`src/rtl/complex_divider_if.sv`:
```
// complex_divider_if: operand/result bundle between a requester and complex_divider.
// Operands are signed W-bit components; quotient components are signed W+1 bits.
interface complex_divider_if #(
  parameter int unsigned W = 4
);
  logic                ie;
  logic signed [W-1:0] a_r;
  logic signed [W-1:0] a_i;
  logic signed [W-1:0] b_r;
  logic signed [W-1:0] b_i;
  logic signed [W:0]   q_r;
  logic signed [W:0]   q_i;
  logic                done;
  logic                busy;
  logic                dz;

  modport master (
    output ie, a_r, a_i, b_r, b_i,
    input  q_r, q_i, done, busy, dz
  );

  modport slave (
    input  ie, a_r, a_i, b_r, b_i,
    output q_r, q_i, done, busy, dz
  );
endinterface

```
`src/rtl/complex_divider.sv`:
```
// complex_divider: sequential q = a*conj(b)/|b|^2 using one shared multiplier and one restoring divider.
// Define CDIV_ROUND_EN to round quotients to nearest (half away from zero) instead of truncating.
module complex_divider #(
  parameter int unsigned W = 4
) (
  input logic              clk,
  input logic              rst,
  complex_divider_if.slave bus
);
  localparam int unsigned N  = 2 * W + 1;
  localparam int unsigned PW = 2 * W;
  localparam int unsigned CW = $clog2(N);
  localparam logic [CW-1:0] LAST_MUL = CW'(5);
  localparam logic [CW-1:0] LAST_DIV = CW'(N - 1);

  typedef enum logic [2:0] {IDLE, MUL, DIV_R, DIV_I, DONE} state_e;

  state_e              state_q, state_d;
  logic [CW-1:0]       cnt_q, cnt_d;
  logic signed [W-1:0] ar_q, ar_d, ai_q, ai_d, br_q, br_d, bi_q, bi_d;
  logic [N-1:0]        den_q, den_d;
  logic signed [N-1:0] nr_q, nr_d, ni_q, ni_d;
  logic [N-1:0]        dvd_q, dvd_d;
  logic [N-1:0]        rem_q, rem_d;
  logic signed [W:0]   qr_res_q, qr_res_d, qi_res_q, qi_res_d;
  logic signed [W:0]   q_r_q, q_r_d, q_i_q, q_i_d;
  logic                done_q, done_d, busy_q, busy_d, dz_q, dz_d;

  logic signed [W-1:0]  mul_a, mul_b;
  logic signed [PW-1:0] prod;
  logic signed [N-1:0]  prod_x;
  logic [N:0]           shifted;
  logic                 ge;
  logic [N-1:0]         rem_nx, quo_nx, nr_abs, ni_abs;
  logic                 rnd_inc;

  // Apply optional rounding increment and the numerator sign to a quotient magnitude.
  function automatic logic signed [W:0] finish_q(input logic [N-1:0] mag, input logic inc,
                                                 input logic neg);
    logic [W:0] t;
    t = (W+1)'(mag + N'(inc));
    return $signed(neg ? -t : t);
  endfunction

  // Operand select for the shared multiplier, one partial product per MUL cycle.
  always_comb begin
    mul_a = br_q;
    mul_b = br_q;
    case (cnt_q)
      CW'(1): begin mul_a = bi_q; mul_b = bi_q; end
      CW'(2): begin mul_a = ar_q; mul_b = br_q; end
      CW'(3): begin mul_a = ai_q; mul_b = bi_q; end
      CW'(4): begin mul_a = ai_q; mul_b = br_q; end
      CW'(5): begin mul_a = ar_q; mul_b = bi_q; end
      default: ;
    endcase
  end

  assign prod   = $signed({{W{mul_a[W-1]}}, mul_a}) * $signed({{W{mul_b[W-1]}}, mul_b});
  assign prod_x = {prod[PW-1], prod};

  // One restoring-division step: shift in the next dividend bit, subtract den if it fits.
  assign shifted = {rem_q, dvd_q[N-1]};
  assign ge      = shifted >= {1'b0, den_q};
  assign rem_nx  = ge ? N'(shifted - {1'b0, den_q}) : shifted[N-1:0];
  assign quo_nx  = {dvd_q[N-2:0], ge};
  assign nr_abs  = nr_q[N-1] ? -nr_q : nr_q;
  assign ni_abs  = ni_q[N-1] ? -ni_q : ni_q;

`ifdef CDIV_ROUND_EN
  assign rnd_inc = {rem_nx, 1'b0} >= {1'b0, den_q};
`else
  assign rnd_inc = 1'b0;
`endif

  always_comb begin
    state_d  = state_q;
    cnt_d    = cnt_q;
    ar_d     = ar_q;
    ai_d     = ai_q;
    br_d     = br_q;
    bi_d     = bi_q;
    den_d    = den_q;
    nr_d     = nr_q;
    ni_d     = ni_q;
    dvd_d    = dvd_q;
    rem_d    = rem_q;
    qr_res_d = qr_res_q;
    qi_res_d = qi_res_q;
    q_r_d    = q_r_q;
    q_i_d    = q_i_q;
    dz_d     = dz_q;
    done_d   = 1'b0;
    busy_d   = (state_q != IDLE);
    case (state_q)
      // busy_q still covers the done cycle, so a request landing there is dropped.
      IDLE: begin
        if (bus.ie && !busy_q) begin
          ar_d    = bus.a_r;
          ai_d    = bus.a_i;
          br_d    = bus.b_r;
          bi_d    = bus.b_i;
          cnt_d   = '0;
          state_d = MUL;
        end
      end
      MUL: begin
        case (cnt_q)
          CW'(0):  den_d = prod_x;
          CW'(1):  den_d = den_q + prod_x;
          CW'(2):  nr_d  = prod_x;
          CW'(3):  nr_d  = nr_q + prod_x;
          CW'(4):  ni_d  = prod_x;
          default: ni_d  = ni_q - prod_x;
        endcase
        cnt_d = cnt_q + CW'(1);
        if (cnt_q == LAST_MUL) begin
          cnt_d   = '0;
          dvd_d   = nr_abs;
          rem_d   = '0;
          state_d = DIV_R;
        end
      end
      DIV_R: begin
        rem_d = rem_nx;
        dvd_d = quo_nx;
        cnt_d = cnt_q + CW'(1);
        if (cnt_q == LAST_DIV) begin
          qr_res_d = finish_q(quo_nx, rnd_inc, nr_q[N-1]);
          dvd_d    = ni_abs;
          rem_d    = '0;
          cnt_d    = '0;
          state_d  = DIV_I;
        end
      end
      DIV_I: begin
        rem_d = rem_nx;
        dvd_d = quo_nx;
        cnt_d = cnt_q + CW'(1);
        if (cnt_q == LAST_DIV) begin
          qi_res_d = finish_q(quo_nx, rnd_inc, ni_q[N-1]);
          cnt_d    = '0;
          state_d  = DONE;
        end
      end
      DONE: begin
        dz_d    = (den_q == '0);
        q_r_d   = dz_d ? '0 : qr_res_q;
        q_i_d   = dz_d ? '0 : qi_res_q;
        done_d  = 1'b1;
        state_d = IDLE;
      end
      default: state_d = IDLE;
    endcase
  end

  always_ff @(posedge clk) begin
    if (rst) begin
      state_q  <= IDLE;
      cnt_q    <= '0;
      ar_q     <= '0;
      ai_q     <= '0;
      br_q     <= '0;
      bi_q     <= '0;
      den_q    <= '0;
      nr_q     <= '0;
      ni_q     <= '0;
      dvd_q    <= '0;
      rem_q    <= '0;
      qr_res_q <= '0;
      qi_res_q <= '0;
      q_r_q    <= '0;
      q_i_q    <= '0;
      dz_q     <= 1'b0;
      done_q   <= 1'b0;
      busy_q   <= 1'b0;
    end else begin
      state_q  <= state_d;
      cnt_q    <= cnt_d;
      ar_q     <= ar_d;
      ai_q     <= ai_d;
      br_q     <= br_d;
      bi_q     <= bi_d;
      den_q    <= den_d;
      nr_q     <= nr_d;
      ni_q     <= ni_d;
      dvd_q    <= dvd_d;
      rem_q    <= rem_d;
      qr_res_q <= qr_res_d;
      qi_res_q <= qi_res_d;
      q_r_q    <= q_r_d;
      q_i_q    <= q_i_d;
      dz_q     <= dz_d;
      done_q   <= done_d;
      busy_q   <= busy_d;
    end
  end

  assign bus.q_r  = q_r_q;
  assign bus.q_i  = q_i_q;
  assign bus.dz   = dz_q;
  assign bus.done = done_q;
  assign bus.busy = busy_q;
endmodule

```
`src/flat_wrapper.sv`:
```
// flat-port wrapper written by rule: the top's interface ports become plain ports
module complex_divider_flat 
#(
  parameter int unsigned W = 4
)
  (clk, rst, bus_ie, bus_a_r, bus_a_i, bus_b_r, bus_b_i, bus_q_r, bus_q_i, bus_done, bus_busy, bus_dz);
  complex_divider_if #(.W(W)) bus_i ();
  input logic clk;
  input logic rst;
  input wire logic [$bits(bus_i.ie)-1:0] bus_ie;
  input wire logic [$bits(bus_i.a_r)-1:0] bus_a_r;
  input wire logic [$bits(bus_i.a_i)-1:0] bus_a_i;
  input wire logic [$bits(bus_i.b_r)-1:0] bus_b_r;
  input wire logic [$bits(bus_i.b_i)-1:0] bus_b_i;
  output wire logic [$bits(bus_i.q_r)-1:0] bus_q_r;
  output wire logic [$bits(bus_i.q_i)-1:0] bus_q_i;
  output wire logic [$bits(bus_i.done)-1:0] bus_done;
  output wire logic [$bits(bus_i.busy)-1:0] bus_busy;
  output wire logic [$bits(bus_i.dz)-1:0] bus_dz;
  assign bus_i.ie = bus_ie;
  assign bus_i.a_r = bus_a_r;
  assign bus_i.a_i = bus_a_i;
  assign bus_i.b_r = bus_b_r;
  assign bus_i.b_i = bus_b_i;
  assign bus_q_r = bus_i.q_r;
  assign bus_q_i = bus_i.q_i;
  assign bus_done = bus_i.done;
  assign bus_busy = bus_i.busy;
  assign bus_dz = bus_i.dz;
  complex_divider #(.W(W)) u_core (.clk(clk), .rst(rst), .bus(bus_i));
endmodule
```
`config.mk`:
```
export PLATFORM = asap7
export DESIGN_NAME = complex_divider_flat
export DESIGN_NICKNAME = d
export VERILOG_FILES = /design/src/rtl/complex_divider_if.sv /design/src/rtl/complex_divider.sv /design/src/flat_wrapper.sv
export SDC_FILE = /design/constraint.sdc
export NUM_CORES = 1
export LEC_CHECK = 0
export CORE_MARGIN = 1
export CORE_UTILIZATION = 40
export CORNER = TC
export DETAILED_ROUTE_END_ITERATION = 10
export DONT_BUFFER_PORTS = 1
export PLACE_DENSITY = 0.66
export SYNTH_ARGS = -nofsm -noshare
export SYNTH_HDL_FRONTEND = slang
export SYNTH_SLANG_ARGS = --single-unit
```
`constraint.sdc`:
```
# times in ps, capacitances in fF
create_clock -name clk -period 2290 [get_ports clk]
set_input_delay 229 -clock clk [delete_from_list [all_inputs] [get_ports clk]]
set_output_delay 229 -clock clk [all_outputs]
set_load 2 [all_outputs]
```
==> reports/qor.json, run 1 <==
{
  "sta": {
    "finalSetupViolCount": 0,
    "period_share": 0.484,
    "setup_tns_ps": 0,
    "finalCriticalPeriod_ps": 1108,
    "maxSlewViolCount": 0,
    "clock-skew-final_ps": 6.17,
    "max_slew_margin": 0.0783,
    "worst-slew-pin-transition_ps": 295,
    "final-hold-violation-count": 0,
    "max_freq_mhz": 902,
    "finalWorstSetupSlack_ps": 1182,
    "rsz0062_at_grt": "false"
  },
  "route": {
    "detail-route-antenna-nets": 0,
    "route.detailed.wl_per_inst_um": 2.21,
    "m4_wl_um": 148,
    "top_layer_used": "M5",
    "finalWirelength_um": 1880,
    "routed-wl-m3_um": 972,
    "m2_length_um": 742,
    "post_drt_via_cell_ratio": 7.64,
    "vias": 6513,
    "drc_errors": 0,
    "drt-initial-drc-count": 191,
    "drt_pass_1_iters": 3
  },
  "grt": {
    "grt_first_pass_wirelength_um": 2990,
    "grtUsageTotal": 0.0763,
    "first_global_vias": 5837,
    "globalRoute.totalOverflow": 0,
    "grt_max_degree": 39
  },
  "placement": {
    "port_buffers": 0,
    "preCtsSetupSlack_ps": 1194,
    "dp.final_hpwl_um": 1390,
    "gp_congestion": 0.583
  },
  "cts": {
    "cts_hold_buffers": 0,
    "clkLatencyLatePin_ps": 70,
    "maximum_level_of_the_cts_h_tree": 3,
    "tritoncts.num_buffers": 9,
    "clock_sink_count": 91,
    "cts_resized": 0,
    "clock_tree.buffer_depth": 2,
    "tritoncts_clock_tree": "done",
    "cts_root_buf": "BUFx4_ASAP7_75t_R",
    "cts_post_setup_buffers_inserted": 0,
    "clk_pin_slew_ps": 32
  },
  "worst_setup_path": {
    "arrival_ps": 1165,
    "crit_fanout": 15,
    "worst_path_max_delay_cell": "FAx1_ASAP7_75t_R",
    "critical_path_class": "reg2reg",
    "cp-start-kind": "register",
    "path_cells": "INVx1 > OR4x2 > AO21x1 > AO22x1 > NAND2x1 > FAx1 > INVx1 > FAx1 > INVx1 > FAx1 > NAND2x1 > FAx1 > FAx1 > FAx1 > INVx1 > OR3x1 > OR4x1 > OA211x2 > OAI22x1 > AO32x1",
    "worstPathRequired_ps": 2346,
    "end_kind": "register",
    "worst_path_most_repeated_cell": "FAx1_ASAP7_75t_R",
    "critical-path-max-stage-delay_ps": 205
  },
  "finish": {
    "antenna_cells_inserted": 0,
    "drive_above_1_share": 0.309,
    "seq_area_sq_um": 26.5,
    "layout_commonest_cell": "DFFHQNx1_ASAP7_75t_R",
    "layout-area-overhead-vs-synth_pct": 2.39,
    "n_fill_cell": 1156,
    "multi_input_gate_area_in_the_final_layout_sq_um": 61.0,
    "layout.nets": 785,
    "layout_common_cells": "DFFHQNx1_ASAP7_75t_R, INVx1_ASAP7_75t_R, NAND2x1_ASAP7_75t_R, AO21x1_ASAP7_75t_R, AND2x2_ASAP7_75t_R"
  },
  "min_path": {
    "worstHoldPathType": "reg2reg"
  },
  "power": {
    "combinationalPowerShare": 0.712,
    "power.sequential.fraction": 0.188,
    "pleak_nw": 87.4,
    "vdd_drop_max_uv": 1110,
    "pwr-share-clk": 0.100,
    "internal_power_w": 0.000195,
    "power_density_nw_per_um2": 3840,
    "design_power_total_w": 0.000376,
    "p_switching_w": 0.000181,
    "switching_share_of_power": 0.482
  },
  "synth": {
    "synth_adder_area_share": 0.0709,
    "mappedNetlistArea_sq_um": 95.6,
    "synth_comb_area_leader": "compound AO/OA/AOI/OAI gates",
    "netlist.top_cell.by_area": "DFFHQNx1_ASAP7_75t_R",
    "synth_compound_gate_area_share": 0.269,
    "synth.lib_cells_used.distinct": 45,
    "synth_seq_cells": 91,
    "post_synth.cell_area_avg_sq_um": 0.123,
    "yosys.area_share.xor_xnor": 0.0570,
    "yosys_most_used_dff": "DFFHQNx1_ASAP7_75t_R",
    "ys_top_cells_by_area": "DFFHQNx1_ASAP7_75t_R, OA211x2_ASAP7_75t_R, FAx1_ASAP7_75t_R",
    "synthArstFlopShare": 0,
    "ys_warn_count": 1,
    "synth_fp_nets": 824,
    "synth_simple_gate_area_share": 0.241,
    "netlist.area_leader.share": 0.277,
    "register_area_share_after_synthesis": 0.277,
    "synth_cells": 775
  },
  "floorplan": {
    "die-width_um": 17.5,
    "fp.dieArea_sq_um": 305,
    "initial_core_util": 0.411,
    "floorplan.rows": 56,
    "io_pins": 32,
    "die_height_um": 17.5,
    "floorplan.core_area_sq_um": 233
  },
  "flow_run": {
    "maxCapViolations": 0
  },
  "outcome": {
    "run_status": "complete, no violations"
  }
}
## through the flow
step	std cells	instance area (sq um)	utilization	hold slack, ps
finish	853	97.9	0.421	58.7
global route	853	97.9	0.421	60.7
CTS	853	97.9	0.421	59.0
detailed placement	837	94.9	0.408	58.7
global placement	837	94.9	0.408	58.4
floorplan	775	95.6	-	56.1
## power groups by stage
stage	Combinational [W]	Clock, W	Sequential, W
after floorplan	0.000254	0	0.0000684
after global placement	0.000266	0	0.0000728
after detailed placement	0.000267	0	0.0000728
after CTS	0.000268	0.0000382	0.0000706
after global routing	0.000280	0.0000395	0.0000714
final	0.000268	0.0000376	0.0000706
## worst paths after layout
| path | start | endpoint | slack [ps] | depth (start not counted) |
|---|---|---|---|---|
| worst max-delay path | u_core.cnt_q[3] | u_core.nr_q[8] | 1182 | 20 |
| worst min-delay path | u_core.dvd_q[6] | u_core.dvd_q[6] | 59 | 1 |
| worst max register to register | u_core.cnt_q[3] | u_core.nr_q[8] | 1182 | 20 |
| worst min register to register | u_core.dvd_q[6] | u_core.dvd_q[6] | 59 | 1 |
## layout make-up
type,instances,area share
well taps,112,0.0334
flip-flops and latches,91,0.271
multi-input cells,545,0.623
clock buffers,11,0.0183
repair buffers,2,0.00179
inverters,87,0.0396
clock inverters,5,0.0127
## worst max-delay path, delay by kind of cell (launching register included)
family                     cells  cell delay, ps
DFF                            1             107
and+or+nand+nor                5             213
adders and majority gates      6             502
buffers and inverters          4             106
AOI/OAI and AO/OA              5             162
## kinds of logic (layout without fill, tap and decap cells)
family	Yosys count	in the layout
buf+inv	139	105
simple gates	257	257
fa+ha+maj	35	35
compound gates	219	219
xor+xnor	34	34
flops	91	91
## synthesized netlist by cell type (all sizes together), types with 2 or more instances
master / count
AO21: 60
BUF: 52
FA: 30
OA222: 3
INV: 87
AND2: 55
OR2: 20
OA33: 2
AO22: 3
OA21: 25
MAJ: 5
AO33: 3
AOI21: 7
AND4: 12
NAND3: 2
XNOR2: 28
AND5: 2
AOI22: 4
OAI22: 11
NOR2: 40
XOR2: 6
OA22: 2
NAND2: 64
AO32: 11
DFFHQN: 91
OA211: 53
OAI21: 11
OA31: 2
OR4: 5
AND3: 26
AOI211: 13
OR3: 30
AO221: 6
## sequential cells by signal, summed over array words and instances (netlist names), 5 cells and up
| signal | count |
|---|---|
| u_core.bus.q_i | 5 |
| u_core.bus.q_r | 5 |
| u_core.den_q | 9 |
| u_core.dvd_q | 9 |
| u_core.ni_q | 9 |
| u_core.nr_q | 9 |
| u_core.qi_res_q | 5 |
| u_core.qr_res_q | 5 |
| u_core.rem_q | 9 |
## routing by layer
layer	track usage	vias to the layer above
M1	-	2526
M2	0.174	3648
M3	0.162	315
M4	0.0219	24
M5	0.0116	0
M6	0	0
M7	0	-
(Power assumes the default switching activity.)
==> inputs of run 2 (changes only) <==
--- a/config.mk
+++ b/config.mk
@@ -10,7 +10,7 @@
 export CORNER = TC
 export DETAILED_ROUTE_END_ITERATION = 10
 export DONT_BUFFER_PORTS = 1
-export PLACE_DENSITY = 0.66
+export PLACE_DENSITY = 0.68
 export SYNTH_ARGS = -nofsm -noshare
 export SYNTH_HDL_FRONTEND = slang
 export SYNTH_SLANG_ARGS = --single-unit
==> constraint.sdc (replaced) <==
# times in ps, capacitances in fF
create_clock -name clk -period 990 [get_ports clk]
set_input_delay 99 -clock clk [delete_from_list [all_inputs] [get_ports clk]]
set_output_delay 99 -clock clk [all_outputs]
set_load 2 [all_outputs]
==> run 2 against run 1 <==
Compared with the run above:
- count of clock-buffer cells in the layout did not move
- largest cell class unchanged
- first-iteration DRC count rose by 3.7%
- hold slack got worse by 37 ps
- register-to-register slack got worse by 1100 ps
- global-route usage fell by 0.18 points
==> reports/qor.json, run 2 (synthesis results as in run 1) <==
{
  "route": {
    "drc_errors": 0,
    "route.detailed.wl_per_inst_um": 2.16,
    "vias": 6635,
    "drt-initial-drc-count": 198,
    "finalWirelength_um": 1850,
    "drt_pass_1_iters": 4,
    "post_drt_via_cell_ratio": 7.76,
    "detail-route-antenna-nets": 0
  },
  "cts": {
    "maximum_level_of_the_cts_h_tree": 3,
    "tritoncts_clock_tree": "done",
    "cts_resized": 0,
    "clock_tree.buffer_depth": 2,
    "cts_root_buf": "BUFx4_ASAP7_75t_R",
    "clock_sink_count": 91,
    "clk_pin_slew_ps": 34,
    "tritoncts.num_buffers": 9,
    "cts_hold_buffers": 0,
    "clkLatencyLatePin_ps": 69,
    "cts_post_setup_buffers_inserted": 0
  },
  "sta": {
    "max_slew_margin": 0.532,
    "maxSlewViolCount": 0,
    "worst-slew-pin-transition_ps": 150,
    "max_freq_mhz": 1080,
    "clock-skew-final_ps": 5.48,
    "final-hold-violation-count": 0,
    "finalSetupViolCount": 0,
    "fin_hold_ws_ps": 22.2,
    "rsz0062_at_grt": "false",
    "finalCriticalPeriod_ps": 924,
    "period_share": 0.933,
    "setup_tns_ps": 0
  },
  "finish": {
    "layout.nets": 787,
    "layout-area-overhead-vs-synth_pct": 2.58,
    "layout_commonest_cell": "DFFHQNx1_ASAP7_75t_R",
    "layout_common_cells": "DFFHQNx1_ASAP7_75t_R, INVx1_ASAP7_75t_R, NAND2x1_ASAP7_75t_R, AO21x1_ASAP7_75t_R, AND2x2_ASAP7_75t_R",
    "drive_above_1_share": 0.311,
    "antenna_cells_inserted": 0,
    "design_area_sq_um": 98.1
  },
  "floorplan": {
    "die_height_um": 17.5,
    "die-width_um": 17.5,
    "initial_core_util": 0.411,
    "floorplan.core_area_sq_um": 233,
    "floorplan.rows": 56,
    "io_pins": 32,
    "fp.dieArea_sq_um": 305
  },
  "worst_setup_path": {
    "arrival_ps": 979,
    "crit_fanout": 17,
    "critical_path_class": "reg2reg",
    "r2r_slack_ps": 66,
    "worstPathRequired_ps": 1045,
    "end_kind": "register",
    "reg_to_reg_end": "u_core.nr_q[8]",
    "cp-start-kind": "register",
    "worstRegToRegCells": 22,
    "reg2reg_from": "u_core.cnt_q[1]"
  },
  "min_path": {
    "min_delay_worst_endpoint": "u_core.bus.busy",
    "hold_path_startpoint": "rst",
    "worstHoldPathType": "in2reg",
    "whs_path_depth": 1
  },
  "grt": {
    "grt_first_pass_wirelength_um": 2950,
    "first_global_vias": 5894,
    "grtUsageTotal": 0.0745,
    "globalRoute.totalOverflow": 0,
    "grt_max_degree": 42
  },
  "flow_run": {
    "maxCapViolations": 0
  },
  "placement": {
    "port_buffers": 0,
    "placement.cell_area_sq_um": 95.1,
    "gp_congestion": 0.579,
    "dp.final_hpwl_um": 1380
  },
  "power": {
    "design_power_total_w": 0.000869,
    "vdd_drop_max_uv": 2710,
    "power_density_nw_per_um2": 8850,
    "pleak_nw": 87.7
  },
  "outcome": {
    "run_status": "complete, no violations"
  }
}
==> run 2: worst max-delay path by stage <==
stage / start / slack (ps) / endpoint / cells past startpoint
4_1_cts: u_core.cnt_q[1] / 66 / u_core.nr_q[8] / 22
6_report: u_core.cnt_q[1] / 66 / u_core.nr_q[8] / 22
5_1_grt: u_core.cnt_q[1] / 30 / u_core.nr_q[8] / 22
3_5_place_dp: u_core.cnt_q[1] / 71 / u_core.nr_q[8] / 22
2_1_floorplan: u_core.cnt_q[3] / 16 / u_core.nr_q[8] / 21
3_3_place_gp: u_core.cnt_q[1] / 77 / u_core.nr_q[8] / 22
==> run 2: critical path: stages, from the launching register on <==
cell and delay, ps:
DFFHQNx1_ASAP7_75t_R 113, INVx3_ASAP7_75t_R 29, OR4x2_ASAP7_75t_R 61, AO21x1_ASAP7_75t_R 30, AO22x1_ASAP7_75t_R 48, NAND2x1_ASAP7_75t_R 31
FAx1_ASAP7_75t_R 40, INVx1_ASAP7_75t_R 17, FAx1_ASAP7_75t_R 56, INVx1_ASAP7_75t_R 18, FAx1_ASAP7_75t_R 82, XNOR2x2_ASAP7_75t_R 55
INVx1_ASAP7_75t_R 34, FAx1_ASAP7_75t_R 30, INVx1_ASAP7_75t_R 19, FAx1_ASAP7_75t_R 24, FAx1_ASAP7_75t_R 33, INVx1_ASAP7_75t_R 27
OR3x1_ASAP7_75t_R 38, OR4x1_ASAP7_75t_R 39, OA211x2_ASAP7_75t_R 40, OAI22x1_ASAP7_75t_R 12, AO32x1_ASAP7_75t_R 30
==> run 2: per-stage QoR <==
step                      worst slack [ps]  instances  utilization
after floorplan                       16.3        775            -
after global placement                77.3        839        0.409
after detailed placement              70.7        839        0.409
after CTS                             65.7        855        0.422
after global routing                  29.6        855        0.422
final                                 66.3        855        0.422
==> run 2: final cells by class <==
cell class                      count  area, sq um
Multi-Input combinational cell    545         61.0
Sequential cell                    91         26.5
Tap cell                          112         3.27
Timing Repair Buffer                4        0.350
Inverter                           87         3.88
Clock inverter                      5         1.24
Clock buffer                       11         1.79
Fill cell                        1160          135
==> run 2: power breakdown <==
group	internal, W	switching, W	total, W	leakage (nW)
registers	0.000138	0.0000256	0.000163	20.1
logic	0.000275	0.000343	0.000618	64.2
clock network	0.0000409	0.0000465	0.0000874	3.37
==> run 2: routing by layer <==
metal | wire, um | global-route usage
M5 | 21 | 0.0129
M6 | 0 | 0
M7 | 0 | 0
M2 | 746 | 0.176
M3 | 924 | 0.154
M4 | 158 | 0.0180
==> inputs of run 3 (changes only) <==
--- a/config.mk
+++ b/config.mk
@@ -6,11 +6,11 @@
 export NUM_CORES = 1
 export LEC_CHECK = 0
 export CORE_MARGIN = 1
-export CORE_UTILIZATION = 40
+export CORE_UTILIZATION = 50
 export CORNER = TC
 export DETAILED_ROUTE_END_ITERATION = 10
 export DONT_BUFFER_PORTS = 1
-export PLACE_DENSITY = 0.68
+export PLACE_DENSITY = 0.79
 export SYNTH_ARGS = -nofsm -noshare
 export SYNTH_HDL_FRONTEND = slang
 export SYNTH_SLANG_ARGS = --single-unit
==> run 3 against run 2 <==
Compared with the run above:
- utilization is 10 points higher
- total power is 0.89% lower
- critical path depth stayed put
==> reports/qor.json, run 3 (synthesis results as in run 1) <==
{
  "cts": {
    "clock_sink_count": 91,
    "cts_hold_buffers": 0,
    "tritoncts.num_buffers": 9,
    "clk_pin_slew_ps": 32,
    "cts_resized": 0,
    "cts_post_setup_buffers_inserted": 0,
    "tritoncts_clock_tree": "done",
    "clock_tree.buffer_depth": 2,
    "maximum_level_of_the_cts_h_tree": 3,
    "cts_root_buf": "BUFx4_ASAP7_75t_R",
    "clkLatencyLatePin_ps": 68
  },
  "floorplan": {
    "floorplan.rows": 50,
    "initial_core_util": 0.514,
    "floorplan.core_area_sq_um": 186,
    "die-width_um": 15.8,
    "fp.dieArea_sq_um": 251,
    "die_height_um": 15.8,
    "io_pins": 32
  },
  "route": {
    "route.detailed.wl_per_inst_um": 2.12,
    "vias": 6652,
    "drt-initial-drc-count": 170,
    "m2_length_um": 662,
    "finalWirelength_um": 1790,
    "drt_pass_1_iters": 4,
    "routed-wl-m3_um": 885,
    "drc_errors": 0,
    "post_drt_via_cell_ratio": 7.89,
    "m4_wl_um": 187,
    "detail-route-antenna-nets": 0
  },
  "worst_setup_path": {
    "critical-path-max-stage-delay_ps": 113,
    "end_kind": "register",
    "worst_path_most_repeated_cell": "FAx1_ASAP7_75t_R",
    "worst_path_max_delay_cell": "DFFHQNx1_ASAP7_75t_R",
    "critical_path_class": "reg2reg",
    "cp-start-kind": "register",
    "worstPathRequired_ps": 1045,
    "arrival_ps": 984,
    "crit_fanout": 17,
    "path_cells": "INVx3 > OR4x2 > AO21x1 > AO22x1 > NAND2x1 > FAx1 > INVx1 > FAx1 > INVx1 > FAx1 > XNOR2x2 > INVx1 > FAx1 > INVx1 > FAx1 > FAx1 > INVx1 > OR3x1 > OR4x1 > OA211x2 > OAI22x1 > AO32x1"
  },
  "finish": {
    "layout_commonest_cell": "DFFHQNx1_ASAP7_75t_R",
    "drive_above_1_share": 0.311,
    "layout-area-overhead-vs-synth_pct": 1.63,
    "multi_input_gate_area_in_the_final_layout_sq_um": 61.0,
    "antenna_cells_inserted": 0,
    "layout.nets": 787,
    "seq_area_sq_um": 26.5,
    "n_fill_cell": 939,
    "layout_common_cells": "DFFHQNx1_ASAP7_75t_R, INVx1_ASAP7_75t_R, NAND2x1_ASAP7_75t_R, AO21x1_ASAP7_75t_R, AND2x2_ASAP7_75t_R"
  },
  "outcome": {
    "run_status": "complete, no violations"
  },
  "sta": {
    "clock-skew-final_ps": 6.13,
    "worst-slew-pin-transition_ps": 151,
    "finalSetupViolCount": 0,
    "finalCriticalPeriod_ps": 929,
    "max_slew_margin": 0.527,
    "fin_hold_ws_ps": 22.0,
    "maxSlewViolCount": 0,
    "setup_tns_ps": 0,
    "period_share": 0.939,
    "final-hold-violation-count": 0,
    "max_freq_mhz": 1080,
    "rsz0062_at_grt": "false"
  },
  "grt": {
    "grt_max_degree": 63,
    "first_global_vias": 6041,
    "grtUsageTotal": 0.0891,
    "grt_first_pass_wirelength_um": 2890,
    "globalRoute.totalOverflow": 0
  },
  "placement": {
    "port_buffers": 0,
    "gp_congestion": 0.592,
    "dp.final_hpwl_um": 1320
  },
  "power": {
    "pleak_nw": 87.4,
    "power_density_nw_per_um2": 8860,
    "vdd_drop_max_uv": 3060
  },
  "min_path": {
    "worstHoldPathType": "in2reg"
  },
  "flow_run": {
    "maxCapViolations": 0
  }
}
-- run 3: worst paths after layout --
| path | start | to | slack (ps) | cells after the start |
|---|---|---|---|---|
| setup reg to reg | u_core.cnt_q[1] | u_core.nr_q[8] | 61 | 22 |
| hold reg to reg | u_core.dvd_q[6] | u_core.dvd_q[6] | 58 | 1 |
| hold / removal | rst | u_core.bus.busy | 22 | 1 |
| setup / recovery | u_core.cnt_q[1] | u_core.nr_q[8] | 61 | 22 |
-- run 3: worst max-delay path: cells and delay by family, from the launching register on --
family / cells / cell delay, ps
AOI/OAI and AO/OA: 5 / 164
xor gates and xnor gates: 1 / 54
adders and majority gates: 6 / 266
buffers and inverters: 6 / 146
DFF: 1 / 113
and+or+nand+nor: 4 / 170
-- run 3: final cells by class --
cell class / instances / area share
clock inverters: 4 / 0.00630
repair buffers: 4 / 0.00360
flip-flops and latches: 91 / 0.273
multi-input cells: 545 / 0.628
inverters: 87 / 0.0399
clock buffers: 12 / 0.0192
well taps: 100 / 0.0300
-- run 3: power breakdown --
group | switching [W] | leakage, nW | internal [W]
Sequential | 0.0000253 | 20.1 | 0.000138
Clock | 0.0000414 | 3.08 | 0.0000400
Combinational | 0.000341 | 64.2 | 0.000275
Total | 0.000408 | 87.4 | 0.000453
-- run 3: metal layers --
metal  GRT usage  vias up  share of wire
M1             -     2530              -
M6             0        0              0
M4        0.0239       41           0.10
M7             0        -              0
M5        0.0259        0          0.029
M2         0.206     3703           0.37
M3         0.177      378           0.50
-- run 3: per-stage QoR --
stage               cells  worst slack [ps]  power, W  utilization  area (sq um)
detailed placement    827              67.5  0.000781        0.509          94.7
global placement      827              79.0  0.000775        0.509          94.7
floorplan             775              16.3  0.000746            -          95.6
CTS                   843              63.7  0.000859        0.523          97.2
global route          843              24.7  0.000895        0.523          97.2
finish                843              60.5  0.000861        0.523          97.2
